**src/rtl/mico8_fetch.sv**
```systemverilog
// Mico8 instruction fetch: program counter, call/return stack and pROM address steering.
// Redirects steer rom_ad combinationally so a taken jump/call/return costs no bubble.
module mico8_fetch #(
  parameter int PC_W        = 9,
  parameter int INSN_W      = 18,
  parameter int STACK_DEPTH = 16
) (
  input  logic              clk,
  input  logic              reset_n,
  input  logic              stall,
  input  logic              redirect_valid,
  input  logic [1:0]        redirect_kind,
  input  logic [PC_W-1:0]   redirect_target,
  output logic [PC_W-1:0]   rom_ad,
  output logic              rom_ce,
  output logic              rom_oce,
  output logic              rom_reset,
  input  logic [INSN_W-1:0] rom_dout,
  output logic [INSN_W-1:0] insn,
  output logic [PC_W-1:0]   insn_pc,
  output logic              insn_valid,
  output logic              stack_overflow,
  output logic              stack_underflow
);

  localparam int IDX_W = $clog2(STACK_DEPTH);
  localparam int SP_W  = IDX_W + 1;

  localparam logic [1:0] KIND_CALL = 2'b01;
  localparam logic [1:0] KIND_RET  = 2'b10;

  logic [PC_W-1:0]  fetch_pc;
  logic [PC_W-1:0]  pc_q;
  logic             valid_q;
  logic [SP_W-1:0]  sp;
  logic             ovf_q;
  logic             unf_q;
  logic [PC_W-1:0]  stack [STACK_DEPTH];

  logic             accept;
  logic             is_call;
  logic             is_ret;
  logic             stack_full;
  logic             stack_empty;
  logic [IDX_W-1:0] top_idx;
  logic [IDX_W-1:0] push_idx;
  logic [PC_W-1:0]  ret_addr;
  logic [PC_W-1:0]  next_addr;
  logic [PC_W-1:0]  link_addr;

  assign accept      = valid_q & redirect_valid & ~stall;
  assign is_ret      = (redirect_kind == KIND_RET);
  assign is_call     = (redirect_kind == KIND_CALL);
  assign stack_full  = (sp == SP_W'(STACK_DEPTH));
  assign stack_empty = (sp == '0);
  assign top_idx     = IDX_W'(sp - SP_W'(1));
  assign push_idx    = IDX_W'(sp);
  assign link_addr   = pc_q + PC_W'(1);

  // Return to an empty stack lands on address 0 rather than a stale entry.
  assign ret_addr = stack_empty ? '0 : stack[top_idx];

  always_comb begin
    next_addr = fetch_pc;
    if (accept) begin
      if (is_ret) next_addr = ret_addr;
      else        next_addr = redirect_target;
    end
  end

  assign rom_ad    = next_addr;
  assign rom_ce    = ~stall;
  assign rom_oce   = ~stall;
  assign rom_reset = 1'b0;

  always_ff @(posedge clk or negedge reset_n) begin
    if (!reset_n) begin
      fetch_pc <= '0;
      pc_q     <= '0;
      valid_q  <= 1'b0;
    end else if (!stall) begin
      pc_q     <= next_addr;
      fetch_pc <= next_addr + PC_W'(1);
      valid_q  <= 1'b1;
    end
  end

  always_ff @(posedge clk or negedge reset_n) begin
    if (!reset_n) begin
      sp    <= '0;
      ovf_q <= 1'b0;
      unf_q <= 1'b0;
    end else if (accept) begin
      if (is_call) begin
        if (stack_full) ovf_q <= 1'b1;
        else            sp    <= sp + SP_W'(1);
      end else if (is_ret) begin
        if (stack_empty) unf_q <= 1'b1;
        else             sp    <= sp - SP_W'(1);
      end
    end
  end

  // Entries need no reset: sp alone decides which ones are live.
  always_ff @(posedge clk) begin
    if (accept && is_call && !stack_full)
      stack[push_idx] <= link_addr;
  end

  assign insn            = rom_dout;
  assign insn_pc         = pc_q;
  assign insn_valid      = valid_q;
  assign stack_overflow  = ovf_q;
  assign stack_underflow = unf_q;

endmodule
```
**config.mk**
```make
export PLATFORM = asap7
export DESIGN_NAME = mico8_fetch
export DESIGN_NICKNAME = d
export VERILOG_FILES = /design/src/rtl/mico8_fetch.sv
export SDC_FILE = /design/constraint.sdc
export NUM_CORES = 1
export LEC_CHECK = 0
export ABC_AREA = 1
export BUFFER_PORTS_ARGS = -buffer_cell BUFx2_ASAP7_75t_R
export CORE_MARGIN = 2.5
export CORE_UTILIZATION = 55
export CORNER = WC
export DETAILED_ROUTE_END_ITERATION = 7
export PLACE_DENSITY = 0.76
export SYNTH_ARGS = -nofsm -noshare
export SYNTH_HDL_FRONTEND = slang
export SYNTH_SLANG_ARGS = --single-unit
```
**constraint.sdc**
```tcl
# times in ps, capacitances in fF
create_clock -name clk -period 1705 [get_ports clk]
set_input_delay 85.25 -clock clk [delete_from_list [all_inputs] [get_ports clk]]
set_output_delay 85.25 -clock clk [all_outputs]
set_load 0.5 [all_outputs]
```
==> results, run 1 <==
- The run finished with clean final reports.
- The number of port buffers is 37.
- In this run the standard cell core region covers 234 um2.
- The vertical die dimension is around 20 um.
- The overall routed net length is 2720 um.
- The first detailed-routing pass ran for 4 iterations.
- The worst setup path is launched from a register.
- The number of buffers inserted during clock tree synthesis is 17.
- Clock-pin slew was measured on the worst setup and hold paths at 28 ps.
- The area after detailed placement is 133 um2.
- The clock sink total is 170.
- CTS built an H-tree with a depth of 4.
- The routed design could run at a clock period as short as 958 ps.
- Setup repair after global routing left no endpoint under its margin.
- After routing the design area is around 140 um2.
- Wire segments on M4 add up to 267 um in the final route.
- The final clock period utilization by the worst path is 0.562.
- The mean post-synth cell area is 0.129 um2.
- The number of antenna diodes in the final layout is 0.
- The number of nets at the end of the flow is 1,058.
- Setup violations remaining at the end of the flow were counted as 0.
- For the pin with the worst max-slew slack, the measured transition is 274 ps.
- The post-synthesis sequential area ratio is 0.390.
- For the worst-skew pair, the clock arrives at the later sink with an insertion delay of ~130 ps.
- The number of placed I/O pins is 75.
- After routing, the total negative slack on setup checks comes to 0 ps.
- The master cell of the clock root buffer is BUFx4.
- The maximum net fanout on the critical path is 18.
- The number of global-route vias before repair came to 7,652.
- In the final routing, the length of wire on M2 measures 1020 um.
- The proportion of register bits with asynchronous set or reset after synthesis is 0.153.
- The slowest stage of the critical path is the NAND2x2 cell.
- The pin count of the biggest net entering global routing is 37.
- For this configuration, the core starts out at a cell density of 0.568.
- The path class of the lowest-slack min-delay path is primary input to register.
- Across the run, the number of max-cap violations was 0.
- The final number of hold-violating endpoints came to 0.
- The overall die area is 422 um2.
- After clock tree synthesis, the flow added hold-fix buffers numbering 2.
- The max-slew violation count is 0.
- The leading register cell type out of synthesis is DFFHQNx1.
- In this run the post-CTS setup repair buffer count came out at 0.
- In this design, the stage delay of the slowest critical-path cell is 120 ps.
- Timing analysis after detailed placement gives a worst setup slack of 861 ps.
- The overall fraction of global-route tracks in use is 0.0761.
- The global placement routability congestion is ~0.58.
- The maximum frequency from static timing analysis is between 1 and 1.5 GHz.
- The worst slew slack as a fraction of its limit is 0.144.
- The via density per instance is 7.50.
- The number of rows created at floorplan is between 50 and 60.
- The synthesized netlist occupies a cell area of ~130 um2.
- Summed over all cells, the static leakage comes to 1.45 uW.
- The M3 routed wirelength is 1360 um.
- The number of warnings printed during yosys synthesis is 1.
- The buffer and inverter count on the worst path is 3.
- Synthesis inferred 170 register bits.
- The number of design rule violations left after detail routing is 0.
- Summed over all layers, the global routing overflow is 0.
- Data on the critical path arrives at its endpoint at ~870 ps.
- Across the VDD grid, the largest voltage drop is a little under 2 mV.
- TritonCTS built the clock tree.
- By startpoint and endpoint, the worst setup path is classified as register to primary output.
- The clock skew is between 10 and 15 ps.
- The detail route stage leaves a number of antenna-violating nets equal to 0.
- Detailed placement ended at an HPWL of 1830 um.
- The detailed-route via count is about 8.6k.
- Walking the worst path, the cells encountered are BUFx2, NAND2x2, NOR2x1, XOR2x2, INVx3, AOI21x1, NOR2x1, OAI21x1, BUFx2.
- Counting distinct cell types in the post-synthesis netlist gives 29.
- The area overhead of the layout relative to synthesis is 4.72%.
- The gate count after technology mapping is 1,029.
- The clock passes through at most 2 buffers.
- The critical path endpoint category is a primary output.
- At the worst endpoint, the required time is 1620 ps.
- Gates resized during post-CTS repair numbered 0.
- The cell family contributing the most delay on the critical path is buffers and inverters.
- The power density relative to cell area is approximately 3900 nW/um2.
- After detailed routing, the average wire length per cell comes to 2.36 um.
- The fraction of final layout cells with drive strength greater than 1 is 0.128.
- Overall power consumption after layout is estimated at ~540 uW.
- The wire length of the first global-routing pass is 4130 um.
- The horizontal die dimension is 20.6 um.
- The violation count after the first detailed-routing iteration is 204.
- The worst-case setup margin in the final layout is 747 ps.
==> registers in the layout (all words and copies together), names as in the netlist <==
register	cells
stack_underflow	1
stack_overflow	1
insn_valid	1
sp	5
stack	144
fetch_pc	9
insn_pc	9
==> logic make-up (layout without fill, tap and decap cells) <==
family,after synthesis,count (layout),share of synthesized area
buffers and inverters,173,157,0.0869
AND/OR/NAND/NOR,373,373,0.274
AO/OA/AOI/OAI,293,293,0.227
XOR/XNOR,18,18,0.0217
flip-flops,170,170,0.390
other,2,27,0.000658
==> routing by layer <==
| metal | global-route usage | share of wire | vias to the layer above |
|---|---|---|---|
| M7 | 0 | 0 | - |
| M6 | 0.000565 | 0 | 0 |
| M5 | 0.0166 | 0.023 | 6 |
| M4 | 0.0167 | 0.098 | 100 |
| M3 | 0.159 | 0.50 | 494 |
| M2 | 0.175 | 0.38 | 4736 |
| M1 | - | - | 3286 |
==> power breakdown <==
part	switching, uW	internal, uW
Sequential	32.1	156
Combinational	154	107
Clock	38.7	48.9
==> worst paths after layout <==
check / to / slack (ps) / start / cells after the start
worst max-delay path: rom_ad[4] / 747 / sp[1] / 9
max in group asynchronous: insn_pc[6] / 1638 / reset_n / 2
worst min-delay path: insn_pc[0] / 6 / stall / 3
worst min register to register: insn_valid / 83 / insn_valid / 1
min in group asynchronous: insn_pc[8] / 7 / reset_n / 2
worst max register to register: fetch_pc[4] / 839 / sp[1] / 12
==> synthesized netlist by cell type, types with 5 or more instances <==
cell type | instances | area share
AND2x2 | 19 | 0.012
AND3x1 | 19 | 0.012
AO21x1 | 170 | 0.11
AOI21x1 | 42 | 0.037
AOI22x1 | 7 | 0.0077
BUFx2 | 61 | 0.033
BUFx3 | 22 | 0.014
BUFx4f | 5 | 0.0044
DFFASRHQNx1 | 26 | 0.074
DFFHQNx1 | 144 | 0.32
INVx1 | 69 | 0.023
INVx2 | 6 | 0.0026
NAND2x1 | 42 | 0.028
NAND3x1 | 10 | 0.012
NOR2x1 | 235 | 0.15
NOR3x1 | 40 | 0.048
OAI21x1 | 46 | 0.040
OAI22x1 | 27 | 0.030
XOR2x2 | 18 | 0.022
==> layout by cell type (no fill, tap or decap), types with 4 or more instances in the layout <==
cell type / synthesis / final
AND2x2: 19 / 19
NOR2x1: 235 / 235
XOR2x2: 18 / 18
INVx2: 6 / 6
INVx3: 4 / 5
DFFASRHQNx1: 26 / 26
BUFx10: 0 / 16
AND3x1: 19 / 19
OR2x2: 4 / 4
TIEHIx1: 1 / 26
INVx1: 69 / 69
DFFHQNx1: 144 / 144
OAI22x1: 27 / 27
AO21x1: 170 / 170
NAND2x1: 42 / 42
BUFx2: 61 / 45
AOI21x1: 42 / 42
NAND3x1: 10 / 10
OAI21x1: 46 / 46
NOR3x1: 40 / 40
AOI22x1: 7 / 7
==> tightest hold or removal path: stages <==
cell	delay, ps
BUFx2	19
BUFx2	39
AOI21x1	18
==> metrics by stage <==
stage / cells / util / hold WS [ps]
after floorplan: 1054 / - / 57.0
after global placement: 1116 / 0.567 / 80.7
after detailed placement: 1116 / 0.567 / 82.1
after CTS: 1150 / 0.595 / 6.38
after global routing: 1150 / 0.595 / 0.891
final: 1150 / 0.595 / 6.11
==> area by class of cell <==
type	count	area, um2
well taps	112	3.27
clock buffers	22	4.71
fillers	1208	95.0
flip-flops and latches	170	51.8
tie cells	27	1.18
repair buffers	46	3.40
inverters	79	3.66
multi-input cells	684	69.5
clock inverters	10	1.72
Power figures use the tool's default switching activity.
==> run 2: changes to the inputs <==
--- a/config.mk
+++ b/config.mk
@@ -5,7 +5,7 @@
 export SDC_FILE = /design/constraint.sdc
 export NUM_CORES = 1
 export LEC_CHECK = 0
-export ABC_AREA = 1
+export ABC_AREA = 0
 export BUFFER_PORTS_ARGS = -buffer_cell BUFx2_ASAP7_75t_R
 export CORE_MARGIN = 2.5
 export CORE_UTILIZATION = 55
==> constraint.sdc (replaced) <==
# times in ps, capacitances in fF
create_clock -name clk -period 990 [get_ports clk]
set_input_delay 49.5 -clock clk [delete_from_list [all_inputs] [get_ports clk]]
set_output_delay 49.5 -clock clk [all_outputs]
set_load 0.5 [all_outputs]
==> run 2 against run 1 <==
Cell area fell by 5.2%. Power up 38%. Final cell count is 5.0% lower. Clock-buffer cell count down 3. Critical path depth stayed put.
==> results, run 2 <==
- The H-tree was split into 4 levels.
- Derived from the worst setup path, the maximum achievable clock frequency is roughly 1.2 GHz.
- The detailed-route via count is 8,465.
- The pin count of the biggest net entering global routing is 33.
- The number of flip-flops under the largest register name is 144.
- The summed instance area of the synthesized netlist is between 100 and 150 um2.
- During I/O placement, the number of pins put on the boundary was 75.
- The worst setup path is captured at a primary output.
- Counting flops per register, the top entry is stack.
- Traced cell by cell, the critical path runs through BUFx2, NAND2x1, OA211x2, OR3x1, OA211x2, INVx1, AO32x1, INVx1, BUFx2.
- The count of antenna diodes in the layout is 0.
- TritonCTS built the clock tree.
- For this run, the number of Yosys warnings is 1.
- The cell depth of the worst flop-to-flop path is 8.
- The analysis attributes to net switching a power of between 200 and 300 uW.
- The core region is 223 um2.
- The cell family contributing the most delay on the critical path is buffers and inverters.
- The number of design rule violations left after detail routing is 0.
- The most common cell after layout, fill and taps aside is AO21x1.
- The cell with the largest stage delay on the worst path is DFFASRHQNx1.
- The worst register-to-register path ends at fetch_pc[7].
- The detailed router finished its first iteration with 302 violations.
- Input and output buffers added on the ports amount to 37.
- The cell type contributing the most total cell area after synthesis is DFFHQNx1.
- The proportion of register bits with asynchronous set or reset after synthesis is 0.153.
- For the pin with the worst max-slew slack, the measured transition is 270 ps.
- The internal portion of the total power is a little under 500 uW.
- In this run the horizontal extent of the chip is 20.1 um.
- The largest single stage delay on the critical path is 181 ps.
- The first detailed-routing pass ran for 6 iterations.
- The class of the most critical setup path is register to primary output.
- The clock skew is around 9.9 ps.
- The synthesized netlist contains between 40 and 50 unique library cells.
- The most frequent cell after synthesis is AO21x1.
- The path class of the lowest-slack min-delay path is primary input to register.
- STA classifies the critical path startpoint as a register.
- The overall fraction of global-route tracks in use is 0.0770.
- By count the netlist is led by 151 x AO21x1, 144 x DFFHQNx1, 117 x NOR2x1.
- The clock passes through at most 2 buffers.
- The congestion estimate from routability-driven global placement came to 0.564.
- The average wire length per cell after detail routing is around 2.4 um.
- The maximum net fanout on the critical path is 31.
- The post-synthesis sequential area ratio is 0.413.
- Dividing the synthesized area by the synthesized cell count gives around 0.13 um2.
- The path with the worst hold slack has its endpoint at insn_pc[5].
- The switching part of the total is 0.350.
- The die is a little over 20 um tall.
- The library cells used most frequently in the layout, excluding fill and tap cells, are 151 x AO21x1, 144 x DFFHQNx1, 117 x NOR2x1.
- The first global-routing pass estimated 4050 um of wire.
- The final number of hold-violating endpoints is 0.
- The critical path data required time is 941 ps.
- The worst-case vdd ir drop is between 1.5 and 2 mV.
- Once placement finished, the instance area stood at 126 um2.
- The aggregate negative setup slack is 0 ps.
- The HPWL after detailed placement is ~1900 um.
- Headroom to the max-slew limit came out at 0.157.
- The leading register cell type out of synthesis is DFFHQNx1.
- Setup repair after global routing left no endpoint under its margin.
- After technology mapping, the gate count stands at 973.
- The clock sink total is 170.
- The die covers 404 um2.
- The area growth from synthesis to layout is 5.29%.
- The number of antenna-violating nets in the routed design is 0.
- The share of synthesized area in the top cell type comes to 0.335.
- The number of nets at the end of the flow is 1,004.
- Max-cap violations in this run came to 0.
- By area the synthesized netlist is led by DFFHQNx1 33%, AO21x1 11%, NOR2x1 8.2%.
- The worst hold path passes through 5 cells.
- The overall routed net length is 2630 um.
- Summing internal, switching and leakage power gives between 700 and 800 uW.
- Of the cells placed in the final design, the portion with a size suffix greater than 1 is 0.257.
- After global routing the overflow that remains totals 0.
- The later pin in the worst-skew pair is clocked with a latency of roughly 130 ps.
- The static leakage is 1.47 uW.
- The fraction of the core area covered by cells at the end of the flow is 0.592.
- The number of buffers inserted during clock tree synthesis is 17.
- Setup violations remaining at the end of the flow were counted as 0.
- For this design the ratio of total power to cell area is 5630 nW/um2.
- The via density per instance is approximately 7.7.
- The final hold slack is 16.0 ps.
- The final critical-path required period is 828 ps.
- The combinational share of power is 0.391.
- The number of global-route vias before repair is 7,258.
- In this run the critical register-to-register path is launched from sp[1].
- The number of setup buffers added after CTS is 0.
- The effective utilization at floorplan is 0.563.
- The run finished with clean final reports.
- Of the total power, registers draw 0.430.
- The max-slew violation count came to 0.
- The worst min-delay path startpoint is redirect_target[5].
- The finished cells cover ~130 um2.
- The number of rows created at floorplan is 55.
- In the finished design, the share of the clock period the worst path needs comes to 0.837.
- The master cell of the clock root buffer is BUFx4.
- The synthesized flop and latch total is between 150 and 200.
- The clock network fraction of design power is 0.179.
- After clock tree synthesis, the clock-pin slew on the worst setup and hold paths is 27 ps.
- STA puts the critical path data arrival time at 779 ps.
- The buffer and inverter count on the worst path is 4.
- Across all register-to-register paths, the minimum setup slack is 186 ps.
[run 2: area by class of cell]
type	count	area, um2
Tie cell	27	1.18
Timing Repair Buffer	50	3.66
Fill cell	1116	90.9
Inverter	58	2.57
Sequential cell	170	51.8
Clock inverter	12	2.35
Clock buffer	19	3.69
Tap cell	110	3.21
Multi-Input combinational cell	647	63.6
[run 2: tightest hold or removal path, cell delays in order]
cell     delay [ps]
BUFx2            25
AOI21x1          18
AOI22x1          27
NAND2x1          31
OAI21x1          16
[run 2: worst max-delay path by stage]
stage | start | to | slack [ps] | depth (start not counted)
2_1_floorplan | sp[1] | fetch_pc[8] | 381 | 12
3_3_place_gp | sp[1] | fetch_pc[7] | 225 | 8
3_5_place_dp | sp[1] | fetch_pc[7] | 208 | 8
4_1_cts | sp[1] | rom_ad[8] | 174 | 9
5_1_grt | sp[1] | rom_ad[8] | 139 | 9
6_report | sp[1] | rom_ad[8] | 162 | 9
[run 2: stage by stage]
stage                     instances  worst slack, ps
final                          1093              162
after global routing           1093              139
after detailed placement       1058              208
after floorplan                 998              381
after global placement         1058              225
after CTS                      1093              174
[run 2: cell families after synthesis]
logic type,after synthesis,synth area share
DFF,170,0.413
and+or+nand+nor,353,0.254
other,2,0.000697
AOI/OAI and AO/OA,276,0.230
buffers and inverters,154,0.0792
xor gates and xnor gates,18,0.0231
[run 2: power by group through the flow]
stage          clock network [uW]  logic (uW)  registers [uW]
2_1_floorplan                   0         269             311
3_3_place_gp                    0         285             325
3_5_place_dp                    0         288             324
4_1_cts                       134         289             319
5_1_grt                       139         305             323
6_report                      133         291             320
[run 2: metal layers]
layer | GRT usage | routed length [um]
M2 | 0.201 | 1110
M3 | 0.136 | 1140
M6 | 0 | 0
M5 | 0.0173 | 64
M4 | 0.0220 | 313
M7 | 0 | 0
[run 2: repair_timing]
action                                  in CTS  in global routing
endpoints found under the setup margin       0                  0
endpoints found under the hold margin       28                  0
hold buffers                                 4                  0
resized for setup                            0                  0
==> run 3: changes to the inputs <==
==> constraint.sdc (replaced) <==
# times in ps, capacitances in fF
create_clock -name clk -period 805 [get_ports clk]
set_input_delay 40.25 -clock clk [delete_from_list [all_inputs] [get_ports clk]]
set_output_delay 40.25 -clock clk [all_outputs]
set_load 0.5 [all_outputs]
==> run 3 against run 2 <==
Clock-buffer cell count fell by 1. Worst setup slack got worse by 110 ps. Via count fell by 0.65%. First-iteration DRC count fell by 11%. Largest cell class unchanged. Non-clock buffer count rose by 6. Flip-flop and latch count did not move. Wire length fell by 1.4%. Highest routed layer unchanged. Cell area rose by 0.70%. Power rose by 23%.
==> results, run 3 (synthesis results as in run 2) <==
- The flow ran to the end, and the final reports show no timing, DRC or antenna violations.
- Measured along the y axis, the die boundary spans 20.1 um.
- Post-CTS timing repair inserted 0 buffers for setup.
- The internal power of the cells totals approximately 590 uW.
- Entering global routing, the biggest net connects 46 pins.
- Setup repair after global routing left no endpoint under its margin.
- The pre-antenna-repair detailed-routing pass consisted of 4 iterations.
- The first global-routing pass estimated 3980 um of wire.
- The overall routed net length is between 2000 and 3000 um.
- The register with the most flip-flops in the layout has 144 of them.
- The clock net in this run drives a total of 170 sinks.
- The worst slew slack as a fraction of its limit is 0.187.
- Summed over all cells, the static leakage comes to 1.48 uW.
- The clock network latency to the later pin of the worst-skew pair is 132 ps.
- After filler insertion, the fill cell instance count of the layout stands at 1,165.
- The share of total power dissipated in the clock network is 0.179.
- The worst min-delay path startpoint is redirect_kind[0].
- The multi-input gate area in the final layout is 63.6 um2.
- The average wire length per cell after detail routing is 2.36 um.
- The signal on the critical path passes through BUFx6f, INVx2, BUFx2, AO21x1, AO221x1, OA33x2, AOI22x1, BUFx2.
- The area after detailed placement is ~130 um2.
- The count of antenna diodes in the layout is 0.
- At the worst endpoint, the arrival time is ~710 ps.
- Setup slack on the worst reg-to-reg path comes out at 81 ps.
- Clock tree synthesis inserted a total of 17 buffers.
- The maximum net fanout on the critical path is 45.
- STA classifies the critical path startpoint as a register.
- For this configuration, the core starts out at a cell density of 0.563.
- The final hold slack is around 4.3 ps.
- Relative to the synthesized area, the layout overhead comes to 6.02%.
- The master cell of the clock root buffer is BUFx4.
- The detailed-route via count is around 8.4k.
- The overall fraction of global-route tracks in use is 0.0755.
- The final number of hold-violating endpoints is 0.
- The class of the most critical setup path is register to primary output.
- Gates resized during post-CTS repair numbered 0.
- The worst register-to-register path begins at sp[1].
- 75 I/O pins were placed.
- The number of nets at the end of the flow is 1,010.
- The overall overflow remaining after global route is 0.
- In this run the worst hold path is classified as primary input to register.
- Summed over all nets, the switching power comes to 321 uW.
- The share of total power dissipated in sequential elements is 0.423.
- For the pin with the worst max-slew slack, the measured transition is between 200 and 300 ps.
- The region available for standard cell placement spans between 200 and 250 um2.
- Based on the critical path, the design can be clocked at up to 1.33 GHz.
- The critical path data required time is roughly 760 ps.
- The register with the most flip-flops is stack.
- For hold timing, the worst endpoint is stack_overflow.
- Counting along the longest clock path gives a buffer depth of 2.
- The peak per-stage delay on the critical path is around 120 ps.
- Leaving out fill and tap cells, the most frequent cell in the layout is AO21x1.
- The reg-to-reg endpoint is fetch_pc[7].
- Using the TritonRoute via totals, the vias-per-cell ratio works out to 7.65.
- The detailed router finished its first iteration with 269 violations.
- The floorplan step defined a die boundary enclosing slightly above 400 um2.
- The critical path endpoint category is a primary output.
- The aggregate negative setup slack is 0 ps.
- The max-cap violation count is 0.
- The top cell types in the final layout, fill and taps aside, are 151 x AO21x1, 144 x DFFHQNx1, 117 x NOR2x1.
- Registers take ~52 um2.
- The global placement routability congestion is ~0.58.
- The worst-case vdd ir drop is 2.93 mV.
- The clock skew is 14.2 ps.
- The number of design rule violations left after detail routing is 0.
- The HPWL after detailed placement is 1820 um.
- The critical path contains buffers and inverters numbering 4 combined.
- Clock-pin slew was measured on the worst setup and hold paths at between 20 and 30 ps.
- Measured in cells, the most critical reg-to-reg path has a length of 9.
- The share of total power dissipated in combinational logic is 0.398.
- Among the stages of the critical path, the cell type that occurs most often is BUFx2.
- The TritonCTS clock tree is built.
- In this run the power density over the cells is 6880 nW/um2.
- The number of levels the H-tree was split into is 4.
- Setup violations remaining at the end of the flow were counted as 0.
- Row generation in the floorplan step produced 55 rows.
- In this design, the largest share of critical-path delay is due to buffers and inverters.
- The number of antenna-violating nets in the routed design is 0.
- The number of port buffers is 37.
- Of the total power, the share spent switching nets is 0.351.
- Dividing the final minimum period by the clock period gives 0.937.
- The area of all placed cells without fillers is roughly 130 um2.
- The horizontal die dimension is 20.1 um.
- The max-slew violation count was 0.
- The cell with the largest stage delay on the worst path is DFFASRHQNx1.
- The number of global-route vias before repair is 7,316.
- The final critical-path required period is around 750 ps.
- Counting instances, the worst hold path has a depth of 4.
- The fraction of final layout cells with drive strength greater than 1 is 0.263.
- The number of hold buffers added after CTS was 3.
[run 3: cell types whose count changed in the layout (fill, tap and decap cells not counted), sizes merged]
| cell | previous run | this run |
|---|---|---|
| CKINVDC | 5 | 7 |
| BUF | 69 | 74 |
[run 3: worst max-delay path by stage]
stage	start	to	slack (ps)	depth (start not counted)
2_1_floorplan	sp[1]	fetch_pc[8]	196	12
3_3_place_gp	sp[1]	fetch_pc[7]	108	9
3_5_place_dp	sp[1]	fetch_pc[8]	97	9
4_1_cts	sp[1]	rom_ad[4]	57	8
5_1_grt	sp[1]	rom_ad[4]	27	8
6_report	sp[1]	rom_ad[4]	50	8
[run 3: layout make-up]
type / instances / area share
multi-input combinational: 647 / 0.478
sequential: 170 / 0.390
timing repair buffer: 56 / 0.0316
clock buffer: 18 / 0.0262
tap: 110 / 0.0241
clock inverter: 14 / 0.0220
inverter: 58 / 0.0193
tie: 27 / 0.00888
[run 3: worst min-delay path, delay by kind of cell]
| kind | cells | cell delay [ps] |
|---|---|---|
| AND/OR/NAND/NOR | 2 | 75 |
| buffers and inverters | 1 | 28 |
| AO/OA/AOI/OAI | 1 | 15 |
[run 3: stage by stage]
stage,instances,setup WS (ps),power (uW),util
2_1_floorplan,998,196,713,-
3_3_place_gp,1065,108,751,0.567
3_5_place_dp,1065,97.0,753,0.567
4_1_cts,1100,56.6,913,0.597
5_1_grt,1100,27.1,943,0.597
6_report,1100,50.4,915,0.597
[run 3: routing by layer]
layer,wire length (um),global-route usage,vias up
M1,-,-,3224
M2,1090,0.189,4584
M3,1170,0.139,525
M4,273,0.0221,77
M5,61,0.0176,0
M6,0,0,0
M7,0,0,-
[run 3: power by group through the flow]
stage	logic, uW	registers, uW	clock network (uW)
CTS	362	386	165
detailed placement	360	392	0
global placement	357	393	0
finish	364	387	164
floorplan	330	382	0
global route	381	391	171
